**src/rtl/ltc2333_pkg.sv**
```systemverilog
// ltc2333_pkg: shared FSM states, control-word layout and SoftSpan codes for the LTC2333 initiator.
package ltc2333_pkg;
    localparam logic [1:0] ST_IDLE   = 2'd0;
    localparam logic [1:0] ST_CNV_HI = 2'd1;
    localparam logic [1:0] ST_CONV   = 2'd2;
    localparam logic [1:0] ST_SHIFT  = 2'd3;
    typedef enum logic [1:0] {
        S_IDLE   = ST_IDLE,
        S_CNV_HI = ST_CNV_HI,
        S_CONV   = ST_CONV,
        S_SHIFT  = ST_SHIFT
    } state_e;
    localparam int CW_V_BIT    = 7;
    localparam int CW_CHAN_LSB = 3;
    localparam int CW_SPAN_LSB = 0;
    localparam int BITS_PER_RESULT_SCK = 12;
    typedef enum logic [2:0] {
        SPAN_0_5V     = 3'b000,
        SPAN_0_5V12   = 3'b001,
        SPAN_PM5V     = 3'b010,
        SPAN_PM5V12   = 3'b011,
        SPAN_0_10V    = 3'b100,
        SPAN_0_10V24  = 3'b101,
        SPAN_PM10V    = 3'b110,
        SPAN_PM10V24  = 3'b111
    } span_e;
    function automatic logic [7:0] ctrl_word(input logic [2:0] chan, input span_e span);
        logic [7:0] w;
        w = '0;
        w[CW_V_BIT] = 1'b1;
        w[CW_CHAN_LSB +: 3] = chan;
        w[CW_SPAN_LSB +: 3] = span;
        return w;
    endfunction
endpackage

```
**src/rtl/ltc2333_sck_gen.sv**
```systemverilog
// ltc2333_sck_gen: SCKI divider; while i_run is high emits i_edges full periods starting low,
// with strobes that fire on the clk cycle before the corresponding scki edge lands.
module ltc2333_sck_gen
    import ltc2333_pkg::*;
#(
    parameter int SCK_HALF = 2,
    parameter int EW = 7
) (
    input  logic          clk,
    input  logic          reset,
    input  logic          i_run,
    input  logic [EW-1:0] i_edges,
    output logic          o_sck,
    output logic          o_rise,
    output logic          o_fall,
    output logic          o_done
);
    localparam int DW = (SCK_HALF > 1) ? $clog2(SCK_HALF) : 1;
    logic [DW-1:0] r_div;
    logic [EW-1:0] r_cnt;
    logic          r_sck;
    logic          w_tick;
    assign w_tick = i_run && (r_div == DW'(SCK_HALF - 1));
    assign o_rise = w_tick && !r_sck;
    assign o_fall = w_tick && r_sck;
    assign o_done = o_fall && (r_cnt == i_edges);
    assign o_sck  = r_sck;
    always_ff @(posedge clk or posedge reset) begin
        if (reset) begin
            r_div <= '0;
            r_cnt <= '0;
            r_sck <= 1'b0;
        end else if (!i_run) begin
            r_div <= '0;
            r_cnt <= '0;
            r_sck <= 1'b0;
        end else begin
            r_div <= w_tick ? '0 : r_div + 1'b1;
            if (w_tick) r_sck <= ~r_sck;
            if (o_rise) r_cnt <= r_cnt + 1'b1;
        end
    end
endmodule

```
**src/rtl/ltc2333_ctrl.sv**
```systemverilog
// ltc2333_ctrl: LTC2333 CNV/SCKI/SDI initiator, single-shot or free-running frames.
// Define LTC2333_BUSY_INPUT_EN to end conversion on the ADC BUSY pin with CONV_WAIT as timeout.
module ltc2333_ctrl
    import ltc2333_pkg::*;
#(
    parameter int CNV_HIGH  = 4,
    parameter int CONV_WAIT = 64,
    parameter int SCK_HALF  = 2,
    parameter int MAX_SEQ   = 8
) (
    input  logic                 clk,
    input  logic                 reset,
    input  logic                 i_enable,
    input  logic                 i_trigger,
    input  logic [31:0]          i_period,
    input  logic [3:0]           i_seq_len,
    input  logic [8*MAX_SEQ-1:0] i_seq_words,
    input  logic                 i_cfg_load,
`ifdef LTC2333_BUSY_INPUT_EN
    input  logic                 i_adc_busy,
    output logic                 o_busy_timeout,
`endif
    output logic                 o_cnv,
    output logic                 o_scki,
    output logic                 o_sdi,
    output logic                 o_busy,
    output logic                 o_cfg_pending,
    output logic                 o_overrun,
    output logic [31:0]          o_frame_cnt
);
    localparam int EW = $clog2(BITS_PER_RESULT_SCK * MAX_SEQ + 1);
    localparam int SW = 8 * MAX_SEQ;
    state_e        r_state;
    logic [31:0]   r_tmr, r_per, r_frame_cnt;
    logic [3:0]    r_len;
    logic [SW-1:0] r_sr, w_ord;
    logic          r_cnv, r_sdi, r_pend, r_load, r_again, r_ovr;
    logic [31:0]   w_pm1;
    logic [3:0]    w_len;
    logic [EW-1:0] w_edges;
    logic          w_exp, w_req, w_busy, w_pend_now, w_tmr_end, w_conv_end;
    logic          w_run, w_rise, w_fall, w_done;
    assign w_pm1      = (i_period == 32'd0) ? 32'd0 : i_period - 32'd1;
    assign w_exp      = i_enable && (r_per >= w_pm1);
    assign w_req      = i_trigger || w_exp;
    assign w_busy     = r_state != S_IDLE;
    assign w_pend_now = r_pend || i_cfg_load;
    assign w_len      = (i_seq_len == 4'd0) ? 4'd1 :
                        (32'(i_seq_len) > MAX_SEQ) ? 4'(MAX_SEQ) : i_seq_len;
    assign w_edges    = EW'(BITS_PER_RESULT_SCK * 32'(r_len));
    assign w_run      = r_state == S_SHIFT;
    assign w_tmr_end  = r_tmr == 32'(CONV_WAIT - 1);
    // Entry 0 goes to the top so one MSB-first shift sends entries in order; unused entries stay zero.
    always_comb begin
        w_ord = '0;
        for (int k = 0; k < MAX_SEQ; k++)
            if (k < 32'(w_len)) w_ord[8*(MAX_SEQ-1-k) +: 8] = i_seq_words[8*k +: 8];
    end
`ifdef LTC2333_BUSY_INPUT_EN
    logic [1:0] r_bsy_s;
    logic       r_tmo;
    logic       w_bsy_exit;
    assign w_bsy_exit     = (r_tmr >= 32'd1) && !r_bsy_s[1];
    assign w_conv_end     = w_bsy_exit || w_tmr_end;
    assign o_busy_timeout = r_tmo;
    always_ff @(posedge clk or posedge reset) begin
        if (reset) begin
            r_bsy_s <= 2'b11;
            r_tmo   <= 1'b0;
        end else begin
            r_bsy_s <= {r_bsy_s[0], i_adc_busy};
            if (r_state == S_CONV && w_tmr_end && !w_bsy_exit) r_tmo <= 1'b1;
        end
    end
`else
    assign w_conv_end = w_tmr_end;
`endif
    ltc2333_sck_gen #(.SCK_HALF(SCK_HALF), .EW(EW)) u_sck (
        .clk     (clk),
        .reset   (reset),
        .i_run   (w_run),
        .i_edges (w_edges),
        .o_sck   (o_scki),
        .o_rise  (w_rise),
        .o_fall  (w_fall),
        .o_done  (w_done)
    );
    always_ff @(posedge clk or posedge reset) begin
        if (reset) begin
            r_state     <= S_IDLE;
            r_tmr       <= '0;
            r_per       <= '0;
            r_len       <= 4'd1;
            r_sr        <= '0;
            r_cnv       <= 1'b0;
            r_sdi       <= 1'b0;
            r_pend      <= 1'b0;
            r_load      <= 1'b0;
            r_again     <= 1'b0;
            r_ovr       <= 1'b0;
            r_frame_cnt <= '0;
        end else begin
            r_per  <= (!i_enable || r_per >= w_pm1) ? 32'd0 : r_per + 32'd1;
            // A load seen after the frame started survives that frame's clear.
            r_pend <= i_cfg_load || (r_pend && !(w_done && r_load && !r_again));
            if (w_req && w_busy) r_ovr <= 1'b1;
            if (i_cfg_load && w_busy) r_again <= 1'b1;
            case (r_state)
                S_IDLE: if (w_req) begin
                    r_state <= S_CNV_HI;
                    r_tmr   <= '0;
                    r_cnv   <= 1'b1;
                    r_len   <= w_len;
                    r_load  <= w_pend_now;
                    r_again <= 1'b0;
                    r_sr    <= w_pend_now ? w_ord : '0;
                end
                S_CNV_HI: begin
                    r_tmr <= r_tmr + 32'd1;
                    if (r_tmr == 32'(CNV_HIGH - 1)) begin
                        r_state <= S_CONV;
                        r_tmr   <= '0;
                        r_cnv   <= 1'b0;
                    end
                end
                S_CONV: begin
                    r_tmr <= r_tmr + 32'd1;
                    if (w_conv_end) begin
                        r_state <= S_SHIFT;
                        r_tmr   <= '0;
                        r_sdi   <= r_sr[SW-1];
                    end
                end
                S_SHIFT: begin
                    if (w_rise) r_sr <= {r_sr[SW-2:0], 1'b0};
                    if (w_done) begin
                        r_state     <= S_IDLE;
                        r_sdi       <= 1'b0;
                        r_frame_cnt <= r_frame_cnt + 32'd1;
                    end else if (w_fall) r_sdi <= r_sr[SW-1];
                end
                default: r_state <= S_IDLE;
            endcase
        end
    end
    assign o_cnv         = r_cnv;
    assign o_sdi         = r_sdi;
    assign o_busy        = w_busy;
    assign o_cfg_pending = r_pend;
    assign o_overrun     = r_ovr;
    assign o_frame_cnt   = r_frame_cnt;
endmodule

```
**config.mk**
```make
export PLATFORM = ihp-sg13g2
export DESIGN_NAME = ltc2333_ctrl
export DESIGN_NICKNAME = d
export VERILOG_FILES = /design/src/rtl/ltc2333_pkg.sv /design/src/rtl/ltc2333_sck_gen.sv /design/src/rtl/ltc2333_ctrl.sv
export SDC_FILE = /design/constraint.sdc
export NUM_CORES = 1
export LEC_CHECK = 0
export ABC_AREA = 1
export BUFFER_PORTS_ARGS = -buffer_cell sg13g2_buf_1
export CORE_MARGIN = 20
export CORE_UTILIZATION = 55
export DETAILED_ROUTE_END_ITERATION = 12
export GPL_TIMING_DRIVEN = 0
export PLACE_DENSITY = 0.78
export REMOVE_ABC_BUFFERS = 1
export SLEW_MARGIN = 40
export SYNTH_ARGS = -nofsm -noshare
export SYNTH_HDL_FRONTEND = slang
export SYNTH_HIERARCHICAL = 1
export SYNTH_SLANG_ARGS = --single-unit
```
**constraint.sdc**
```tcl
create_clock -name clk -period 5.1 [get_ports clk]
set_input_delay 0.51 -clock clk [delete_from_list [all_inputs] [get_ports clk]]
set_output_delay 0.51 -clock clk [all_outputs]
set_load 0.01 [all_outputs]
```
==> results of run 1 <==
[per-layer routing]
metal	global-route usage (%)	up-vias	share of wire, %
Metal5	0	-	0
Metal4	0.0522	0	2.7
Metal3	15.2	198	46
Metal2	23.1	4060	51
Metal1	-	4760	-
[worst min path at each step]
stage / start / end / slack, ns / cells after the start
floorplan: r_per[0]$_DFF_PP0_ / r_per[0]$_DFF_PP0_ / 0.26 / 1
global placement: o_frame_cnt[31]$_DFFE_PP0P_ / o_frame_cnt[31]$_DFFE_PP0P_ / 0.27 / 1
detailed placement: o_frame_cnt[31]$_DFFE_PP0P_ / o_frame_cnt[31]$_DFFE_PP0P_ / 0.27 / 1
CTS: o_frame_cnt[31]$_DFFE_PP0P_ / o_frame_cnt[31]$_DFFE_PP0P_ / 0.28 / 1
global route: o_overrun$_DFFE_PP0P_ / o_overrun$_DFFE_PP0P_ / 0.29 / 1
finish: o_overrun$_DFFE_PP0P_ / o_overrun$_DFFE_PP0P_ / 0.28 / 1
[registers in the layout, indices dropped and copies added (netlist names)]
name,flops
o_cfg_pending,1
o_cnv,1
o_frame_cnt,32
o_overrun,1
o_sdi,1
r_again,1
r_len,4
r_load,1
r_per,32
r_sr,64
r_state,2
r_tmr,32
u_sck/o_sck,1
u_sck/r_cnt,7
u_sck/r_div,1
[metrics by stage]
step | worst slack (ns) | total power [uW]
2_1_floorplan | 0.647 | 3240
3_3_place_gp | -0.784 | 3480
3_5_place_dp | 0.106 | 3560
4_1_cts | 0.482 | 4960
5_1_grt | 0.0111 | 5180
6_report | 0.478 | 4950
[cell type report]
type | count | area share, %
clock buffer | 49 | 7.08
clock inverter | 11 | 0.282
inverter | 135 | 3.50
multi-input combinational | 903 | 39.1
sequential | 181 | 41.7
tie | 2 | 0.0683
timing repair buffer | 242 | 8.26
[cells in the final DEF, fill, tap and decap left out, drive strengths merged, types with 18 or more instances in the layout]
cell type and n:
a21o 19, a21oi 35, a22oi 52, buf 291
dfrbpq 181, inv 146, nand2 275, nand2b 63
nand3 87, nor2 145, nor2b 18, nor3 40
o21ai 74, xnor2 47
[worst max-delay path, delay by kind of cell]
kind | cells | cell delay (ns)
compound gates | 1 | 0.05
buf+inv | 10 | 1.54
simple gates | 24 | 2.78
[power groups by stage]
| stage | combinational [uW] | sequential, uW | clock, uW |
|---|---|---|---|
| floorplan | 687 | 2550 | 0 |
| finish | 988 | 2570 | 1390 |
| detailed placement | 978 | 2580 | 0 |
| global route | 1110 | 2590 | 1480 |
| CTS | 984 | 2570 | 1410 |
| global placement | 884 | 2590 | 0 |
[logic make-up after synthesis]
logic type      Yosys count  share of synthesized area [%]
compound gates          180                           9.68
xor+xnor                 60                           4.70
other cells               1                         0.0391
buf+inv                 183                           7.35
flops                   181                           47.8
simple gates            663                           30.4
[synthesized netlist by cell type]
cell / count / share of area, %
nand2_1: 243 / 9.5
dfrbpq_1: 181 / 48
inv_1: 130 / 3.8
nor2_1: 113 / 4.4
nand3_1: 87 / 4.3
o21ai_1: 74 / 3.6
nand2b_1: 57 / 2.8
a22oi_1: 52 / 3.0
xnor2_1: 47 / 3.7
nor3_1: 37 / 1.8
a21oi_1: 35 / 1.7
nand2_2: 32 / 1.9
nor2_2: 32 / 1.9
buf_1: 24 / 0.94
a21o_1: 19 / 1.3
buf_8: 13 / 1.7
xor2_1: 13 / 1.0
nor2b_1: 12 / 0.59
nand3b_1: 11 / 0.75
nand4_1: 10 / 0.59
nor4_1: 8 / 0.47
buf_4: 7 / 0.55
nand2b_2: 6 / 0.47
nor2b_2: 6 / 0.41
inv_2: 5 / 0.20
buf_2: 4 / 0.20
and2_1: 3 / 0.15
nor3_2: 3 / 0.26
and3_1: 2 / 0.14
or2_1: 1 / 0.049
tielo: 1 / 0.039
==> metrics.txt, run 1 <==
routed wl Metal4=951 um; global-route wire length before repair=~57 mm; #FFs+latches synth=between 150 and 200; placed cell areas=between 15,000 and 20,000 um^2; final hold violations=0; fin. max-slew vios=0; Die ar.=approximately 50,000 um^2; TAP cells=0; die width=between 200 and 250 um; clock share of power=28.2%; Post-Layout Cell Count=1,523; wire length per cell=approximately 23 um; ANT cells=0; GRT Residual Overflow=0; capture point of the critical path=r_sr[30]$_DFFE_PP0P_; final period utilization=~90%; Critical R2R Launch=r_per[0]$_DFF_PP0_; Post-CTS Hold Buffers=0; Post-Route Hold Slack=roughly 0.28 ns; Worst setup EP type=flip-flop; Final #Nets=between 1,500 and 2,000; antenna viol nets, final=0; crit path from=i_period[1]; max capacitance violation total=0; Routability Congestion=approximately 0.57; Setup Skew=just over 0.009 ns; post-synthesis sequential area ratio=47.8%; Clock Tree Root=buf_8; failing checks=fanout limit; Remaining DRCs=0; Post-Layout Inst Area=21,300 um^2; CP max-delay cell=nand4_1; min Tclk post-route=4.62 ns; Critical Path Source Type=input port; Seq. cell area=slightly below 9000 um^2; Reg2Reg Depth=39; Metal3 wire length=between 15 and 20 mm; CTS Sinks=between 150 and 200; port bufs=between 100 and 150; Comb pwr share=between 20% and 30%; normalized max-slew margin=85.2%; max-fanout violation count=1; setup TNS=0 ns; Pre-Repair DR Iteration Count=6; total track usage=under 10%; Worst Path Arrival=roughly 4.9 ns; mapped cell area=~19,000 um^2; vias=about 9,000; fmax=approximately 220 MHz; H-tree depth=5; Vias/cell=slightly below 6; number of global-route vias before repair=9,089; largest net degree at the start of global routing=17; TritonCTS clock tree=done; maximum root-to-sink buffer count=3; io pins=143; Peak VDD IR=~3.0 mV; NetSw=about 1200 uW; worst-margin pin slew=around 0.37 ns; # resized after CTS=0; Core Util, Final=65.2%; Mapped Cells=roughly 1,300; Crit path top cell by count=buf_1; cell leakage power=0.837 uW; max incr delay on CP=~0.34 ns; initial core utilization=56.9%; Syn Area/Cell=14.6 um^2; post-CTS setup buffer count=0; clock-pin slew on the worst setup and hold paths=around 0.030 ns; r2r setup slk=approximately 1.8 ns; fillers=between 1,500 and 2,000; Reg2Reg Capture Point=r_sr[30]$_DFFE_PP0P_; 1st-iter DRT viols=495; total CTS buffers=slightly below 50; footprint of the multi-input gates=8310 um^2; RSZ-0062 raised after global routing=false; final setup fails=0; Hold/Removal Path Class=reg -> reg; Synth warnings=4; internal power=3760 uW; DP HPWL=27.8 mm; initial antenna violation count=0; dpl cells=1,463; share of post-route cells with drive strength above 1=8.73%; crit-path max FO=8; sequential share of power=51.9%; PD cells=roughly 230 nW/um^2; wl on Metal2=18.3 mm; Sw Share=between 20% and 30%; die height=between 200 and 250 um; Worst-Skew Late Latency=around 0.37 ns; status=complete, but fails checks; DRT Wirelength=35.6 mm; critical path type=in -> reg; Synth cell types=31; row cnt=47; core area=roughly 33,000 um^2; WP data required=around 5.3 ns; Syn-to-layout area delta=14.6%
Note: power is estimated with default switching activity, not from simulation.
==> run 2: changes to the inputs <==
- BUFFER_PORTS_ARGS: -buffer_cell sg13g2_buf_1 -> -buffer_cell sg13g2_buf_2
- clock period: 5.1 -> 5.03 ns (I/O delays scaled with it)
==> metrics.txt, run 2 (synthesis gave the netlist of run 1 again) <==
status=complete, but fails checks; failing checks=fanout limit; dpl cells=1,466 (+0.21%); Post-Layout Cell Count=1,529 (+0.39%); vias=8,970 (-0.53%); Critical Path Source Type=input port; routed wl Metal4=678 um (-29%); DP HPWL=27.9 mm (+0.61%); Critical R2R Launch=r_per[0]$_DFF_PP0_; Syn-to-layout area delta=16.3%; WP data required=5.27 ns (-0.07 ns); initial antenna violation count=0 (unchanged); die height=224 um (unchanged); total track usage=9.56% (+0.20 points); H-tree depth=5 (unchanged); Hold/Removal Path Class=reg -> reg; PD cells=234 nW/um^2 (+0.30%); Worst-Skew Late Latency=0.38 ns (about the same); global-route wire length before repair=58.0 mm (+1.6%); Setup Skew=0.00916 ns (-0.0000787 ns); Crit path top cell by count=buf_1; Seq. cell area=8870 um^2 (unchanged); maximum root-to-sink buffer count=3 (unchanged); Post-CTS Hold Buffers=0 (unchanged); Clock Tree Root=buf_8; CP max-delay cell=nand4_1; die width=224 um (unchanged); Remaining DRCs=0 (unchanged); Final #Nets=1,625 (+0.37%); fin. max-slew vios=0 (unchanged); Reg2Reg Capture Point=r_sr[30]$_DFFE_PP0P_; Worst setup EP type=flip-flop; Metal3 wire length=16.3 mm (about the same); io pins=143 (unchanged); commonest non-fill, non-tap cells in the layout=243 x nand2_1, 181 x dfrbpq_1, 142 x buf_2; DRT Wirelength=36.2 mm (+1.7%); CTS Sinks=181 (unchanged); crit-path max FO=8 (unchanged); post-CTS setup buffer count=0 (unchanged); final setup fails=0 (unchanged); wl on Metal2=19.2 mm (+4.9%); GRT Residual Overflow=0 (unchanged); # resized after CTS=0 (unchanged); clock-pin slew on the worst setup and hold paths=0.03 ns (about the same); critical path type=in -> reg; normalized max-slew margin=84.5% (-0.64 points); total CTS buffers=49 (unchanged); Peak VDD IR=5.17 mV (+75%); Vias/cell=5.87 (-0.92%); r2r setup slk=1.65 ns (-0.13 ns); wire length per cell=23.7 um (+1.3%); Die ar.=50,000 um^2 (unchanged); share of post-route cells with drive strength above 1=18.1% (+9.3 points); capture point of the critical path=r_sr[30]$_DFFE_PP0P_; initial core utilization=56.9% (unchanged); ANT cells=0 (unchanged); max incr delay on CP=0.28 ns (-0.06 ns); port bufs=142 (unchanged); footprint of the multi-input gates=8310 um^2 (unchanged); fillers=1,626 (+1.5%); Reg2Reg Depth=39 (unchanged); cell leakage power=0.818 uW (-2.3%); core area=32,600 um^2 (unchanged); largest net degree at the start of global routing=17 (unchanged); crit path from=i_period[1]; fmax=approximately 220 MHz; TritonCTS clock tree=done; Largest register FFs=64 (unchanged); largest reg by FF count=r_sr; max-fanout violation count=1 (unchanged); number of global-route vias before repair=9,141 (+0.57%); antenna viol nets, final=0 (unchanged); max capacitance violation total=0 (unchanged); Post-Route Hold Slack=0.276 ns (-0.00364 ns); Pre-Repair DR Iteration Count=5 (-1); Worst Path Arrival=4.77 ns (-0.09 ns); Routability Congestion=0.575 (+0.31%); min Tclk post-route=roughly 4.5 ns; most common library cell in the layout ignoring fill and taps=nand2_1; worst-margin pin slew=0.388 ns (+0.0161 ns); 1st-iter DRT viols=408 (-18%); row cnt=47 (unchanged); RSZ-0062 raised after global routing=false; TAP cells=0 (unchanged); final period utilization=between 80 and 90%; final hold violations=0 (unchanged)
-- run 2: stage by stage --
step	setup TNS [ns]	util, %	area (um^2)	power [uW]	setup slack (ns)
floorplan	0	-	17900	3280	0.584
global placement	-52.00	59.0	19200	3530	-0.989
detailed placement	0	61.3	20000	3620	0.0416
CTS	0	66.1	21500	5050	0.382
global route	0	66.2	21600	5260	0.0407
finish	0	66.2	21600	5040	0.507
-- run 2: final cells by class --
| class | count | share of cell area [%] |
|---|---|---|
| multi-input cells | 903 | 38.5 |
| clock buffers | 49 | 6.98 |
| inverters | 135 | 3.45 |
| flip-flops and latches | 181 | 41.1 |
| clock inverters | 11 | 0.278 |
| tie cells | 2 | 0.0673 |
| repair buffers | 248 | 9.58 |
-- run 2: power breakdown --
| part | internal, uW | total (uW) | switching, uW |
|---|---|---|---|
| registers | 2450 | 2600 | 154 |
| clock network | 950 | 1420 | 468 |
| logic | 423 | 1010 | 591 |
-- run 2: worst min-delay path by stage --
stage / start / cells after the start / end
after global routing: i_seq_len[2] / 3 / r_len[2]$_DFFE_PP0P_
after global placement: o_frame_cnt[31]$_DFFE_PP0P_ / 1 / o_frame_cnt[31]$_DFFE_PP0P_
final: o_frame_cnt[31]$_DFFE_PP0P_ / 1 / o_frame_cnt[31]$_DFFE_PP0P_
after CTS: o_frame_cnt[31]$_DFFE_PP0P_ / 1 / o_frame_cnt[31]$_DFFE_PP0P_
after detailed placement: o_frame_cnt[31]$_DFFE_PP0P_ / 1 / o_frame_cnt[31]$_DFFE_PP0P_
after floorplan: r_per[0]$_DFF_PP0_ / 1 / r_per[0]$_DFF_PP0_
-- run 2: layer usage --
metal | share of wire (%) | track usage (%)
Metal5 | 0 | 0
Metal4 | 1.9 | 0.00871
Metal2 | 53 | 23.9
Metal3 | 45 | 15.3
-- run 2: worst max-delay path: cells and delay by family --
kind / cells / cell delay [ns]
compound gates: 1 / 0.05
buf+inv: 11 / 1.73
simple gates: 24 / 2.49
==> run 3: changes to the inputs <==
- CTS_BUF_LIST: default -> sg13g2_buf_4 sg13g2_buf_8
==> metrics.txt, run 3 (synthesis gave the netlist of run 1 again) <==
Routability Congestion=0.575 (unchanged); cell leakage power=0.827 uW (+1.1%); commonest non-fill, non-tap cells in the layout=243 x nand2_1, 181 x dfrbpq_1, 142 x buf_2; Critical Path Source Type=input port; Worst-Skew Late Latency=0.31 ns (-0.07 ns); die width=224 um (unchanged); Metal3 wire length=16.2 mm (-0.83%); Vias/cell=5.83 (-0.56%); DRT Wirelength=35.9 mm (-0.92%); Pre-Repair DR Iteration Count=5 (unchanged); H-tree depth=5 (unchanged); Hold/Removal Path Class=reg -> reg; setup TNS=0 ns (unchanged); critical path type=in -> reg; dpl cells=1,466 (unchanged); max-fanout violation count=1 (unchanged); ANT cells=0 (unchanged); Syn-to-layout area delta=14.4%; Die ar.=50,000 um^2 (unchanged); final period utilization=90.8% (+0.89 points); initial core utilization=56.9% (unchanged); Peak VDD IR=4.77 mV (-7.8%); number of global-route vias before repair=9,106 (-0.38%); 1st-iter DRT viols=443 (+8.6%); Remaining DRCs=0 (unchanged); worst-margin pin slew=0.388 ns (-0.000501 ns); TAP cells=0 (unchanged); Post-Route Hold Slack=0.276 ns (-0.000182 ns); total CTS buffers=49 (unchanged); Crit path top cell by count=buf_1; Final #Nets=1,625 (unchanged); initial antenna violation count=0 (unchanged); GRT Residual Overflow=0 (unchanged); vias=8,920 (-0.56%); clock-pin slew on the worst setup and hold paths=0.03 ns (about the same); wl on Metal2=18.8 mm (-2.1%); antenna viol nets, final=0 (unchanged); maximum root-to-sink buffer count=3 (unchanged); global-route wire length before repair=57.5 mm (-0.77%); port bufs=142 (unchanged); fmax=219 MHz (-0.99%); Overall Power=4760 uW (-5.4%); Clock Tree Root=buf_8; io pins=143 (unchanged); failing checks=fanout limit; final setup fails=0 (unchanged); min Tclk post-route=4.57 ns (+0.0450 ns); DP HPWL=27.9 mm (unchanged); die height=224 um (unchanged); largest reg by FF count=r_sr; Largest register FFs=64 (unchanged); max capacitance violation total=0 (unchanged); normalized max-slew margin=84.5% (about the same); status=complete, but fails checks; TritonCTS clock tree=done; total track usage=9.49% (-0.074 points); share of post-route cells with drive strength above 1=18.1% (unchanged); fin. max-slew vios=0 (unchanged); most common library cell in the layout ignoring fill and taps=nand2_1; CTS Sinks=181 (unchanged); largest net degree at the start of global routing=17 (unchanged); Setup Skew=0.00974 ns (+0.000587 ns); Worst setup EP type=flip-flop; WP data required=5.21 ns (-0.06 ns); max incr delay on CP=0.28 ns (about the same); final hold violations=0 (unchanged); core area=32,600 um^2 (unchanged); Post-Layout Cell Count=1,529 (unchanged); PD cells=224 nW/um^2 (-3.9%); crit-path max FO=8 (unchanged); routed wl Metal4=888 um (+31%); Worst Path Arrival=4.74 ns (-0.03 ns); row cnt=47 (unchanged); CP max-delay cell=nand4_1; wire length per cell=23.5 um (-0.92%)
run 3: cell types whose count changed in the layout (fill, tap and decap cells not counted):
cell    previous run  this run
buf_16            16         0
buf_8             33        49
run 3: metal layers:
metal,part of all wire (%),vias to the layer above,track usage [%]
Metal1,-,4760,-
Metal2,52,3990,23.5
Metal4,2.5,0,0.00871
Metal5,0,-,0
Metal3,45,170,15.3
run 3: critical path, delay by kind of cell:
kind            cells  cell delay, ns
buf+inv            11            1.74
compound gates      1            0.05
simple gates       24            2.45
run 3: worst paths after layout:
path / start / endpoint / slack (ns) / depth (start not counted)
setup reg to reg: r_per[0]$_DFF_PP0_ / r_sr[30]$_DFFE_PP0P_ / 1.64 / 39
max in group asynchronous: reset / o_cfg_pending$_DFF_PP0_ / 3.48 / 7
hold / removal: o_frame_cnt[31]$_DFFE_PP0P_ / o_frame_cnt[31]$_DFFE_PP0P_ / 0.28 / 1
hold reg to reg: o_frame_cnt[31]$_DFFE_PP0P_ / o_frame_cnt[31]$_DFFE_PP0P_ / 0.28 / 1
setup / recovery: i_period[1] / r_sr[30]$_DFFE_PP0P_ / 0.46 / 36
min in group asynchronous: reset / u_sck/r_div$_DFF_PP0_ / 0.43 / 2
run 3: area by class of cell:
cell class | count | area, um^2
fillers | 1660 | 11400
flip-flops and latches | 181 | 8870
multi-input cells | 903 | 8310
repair buffers | 248 | 2060
clock buffers | 49 | 1160
inverters | 135 | 744
clock inverters | 11 | 59.9
tie cells | 2 | 14.5
run 3: power breakdown:
part           internal [uW]  switching, uW
clock network            720            429
logic                    423            587
registers               2450            154
total                   3590           1170
run 3: per-stage QoR:
stage	setup slack [ns]	util, %	area [um^2]
2_1_floorplan	0.584	-	17900
3_3_place_gp	-0.989	59.0	19200
3_5_place_dp	0.0416	61.3	20000
4_1_cts	0.348	65.0	21200
5_1_grt	-0.00159	65.1	21200
6_report	0.462	65.1	21200
run 3: repair_timing:
item,in CTS,in global routing
hold endpoints to repair,0,0
setup buffers,0,3
resized for setup,0,0
endpoints found under the setup margin,0,5
hold buffers,0,0
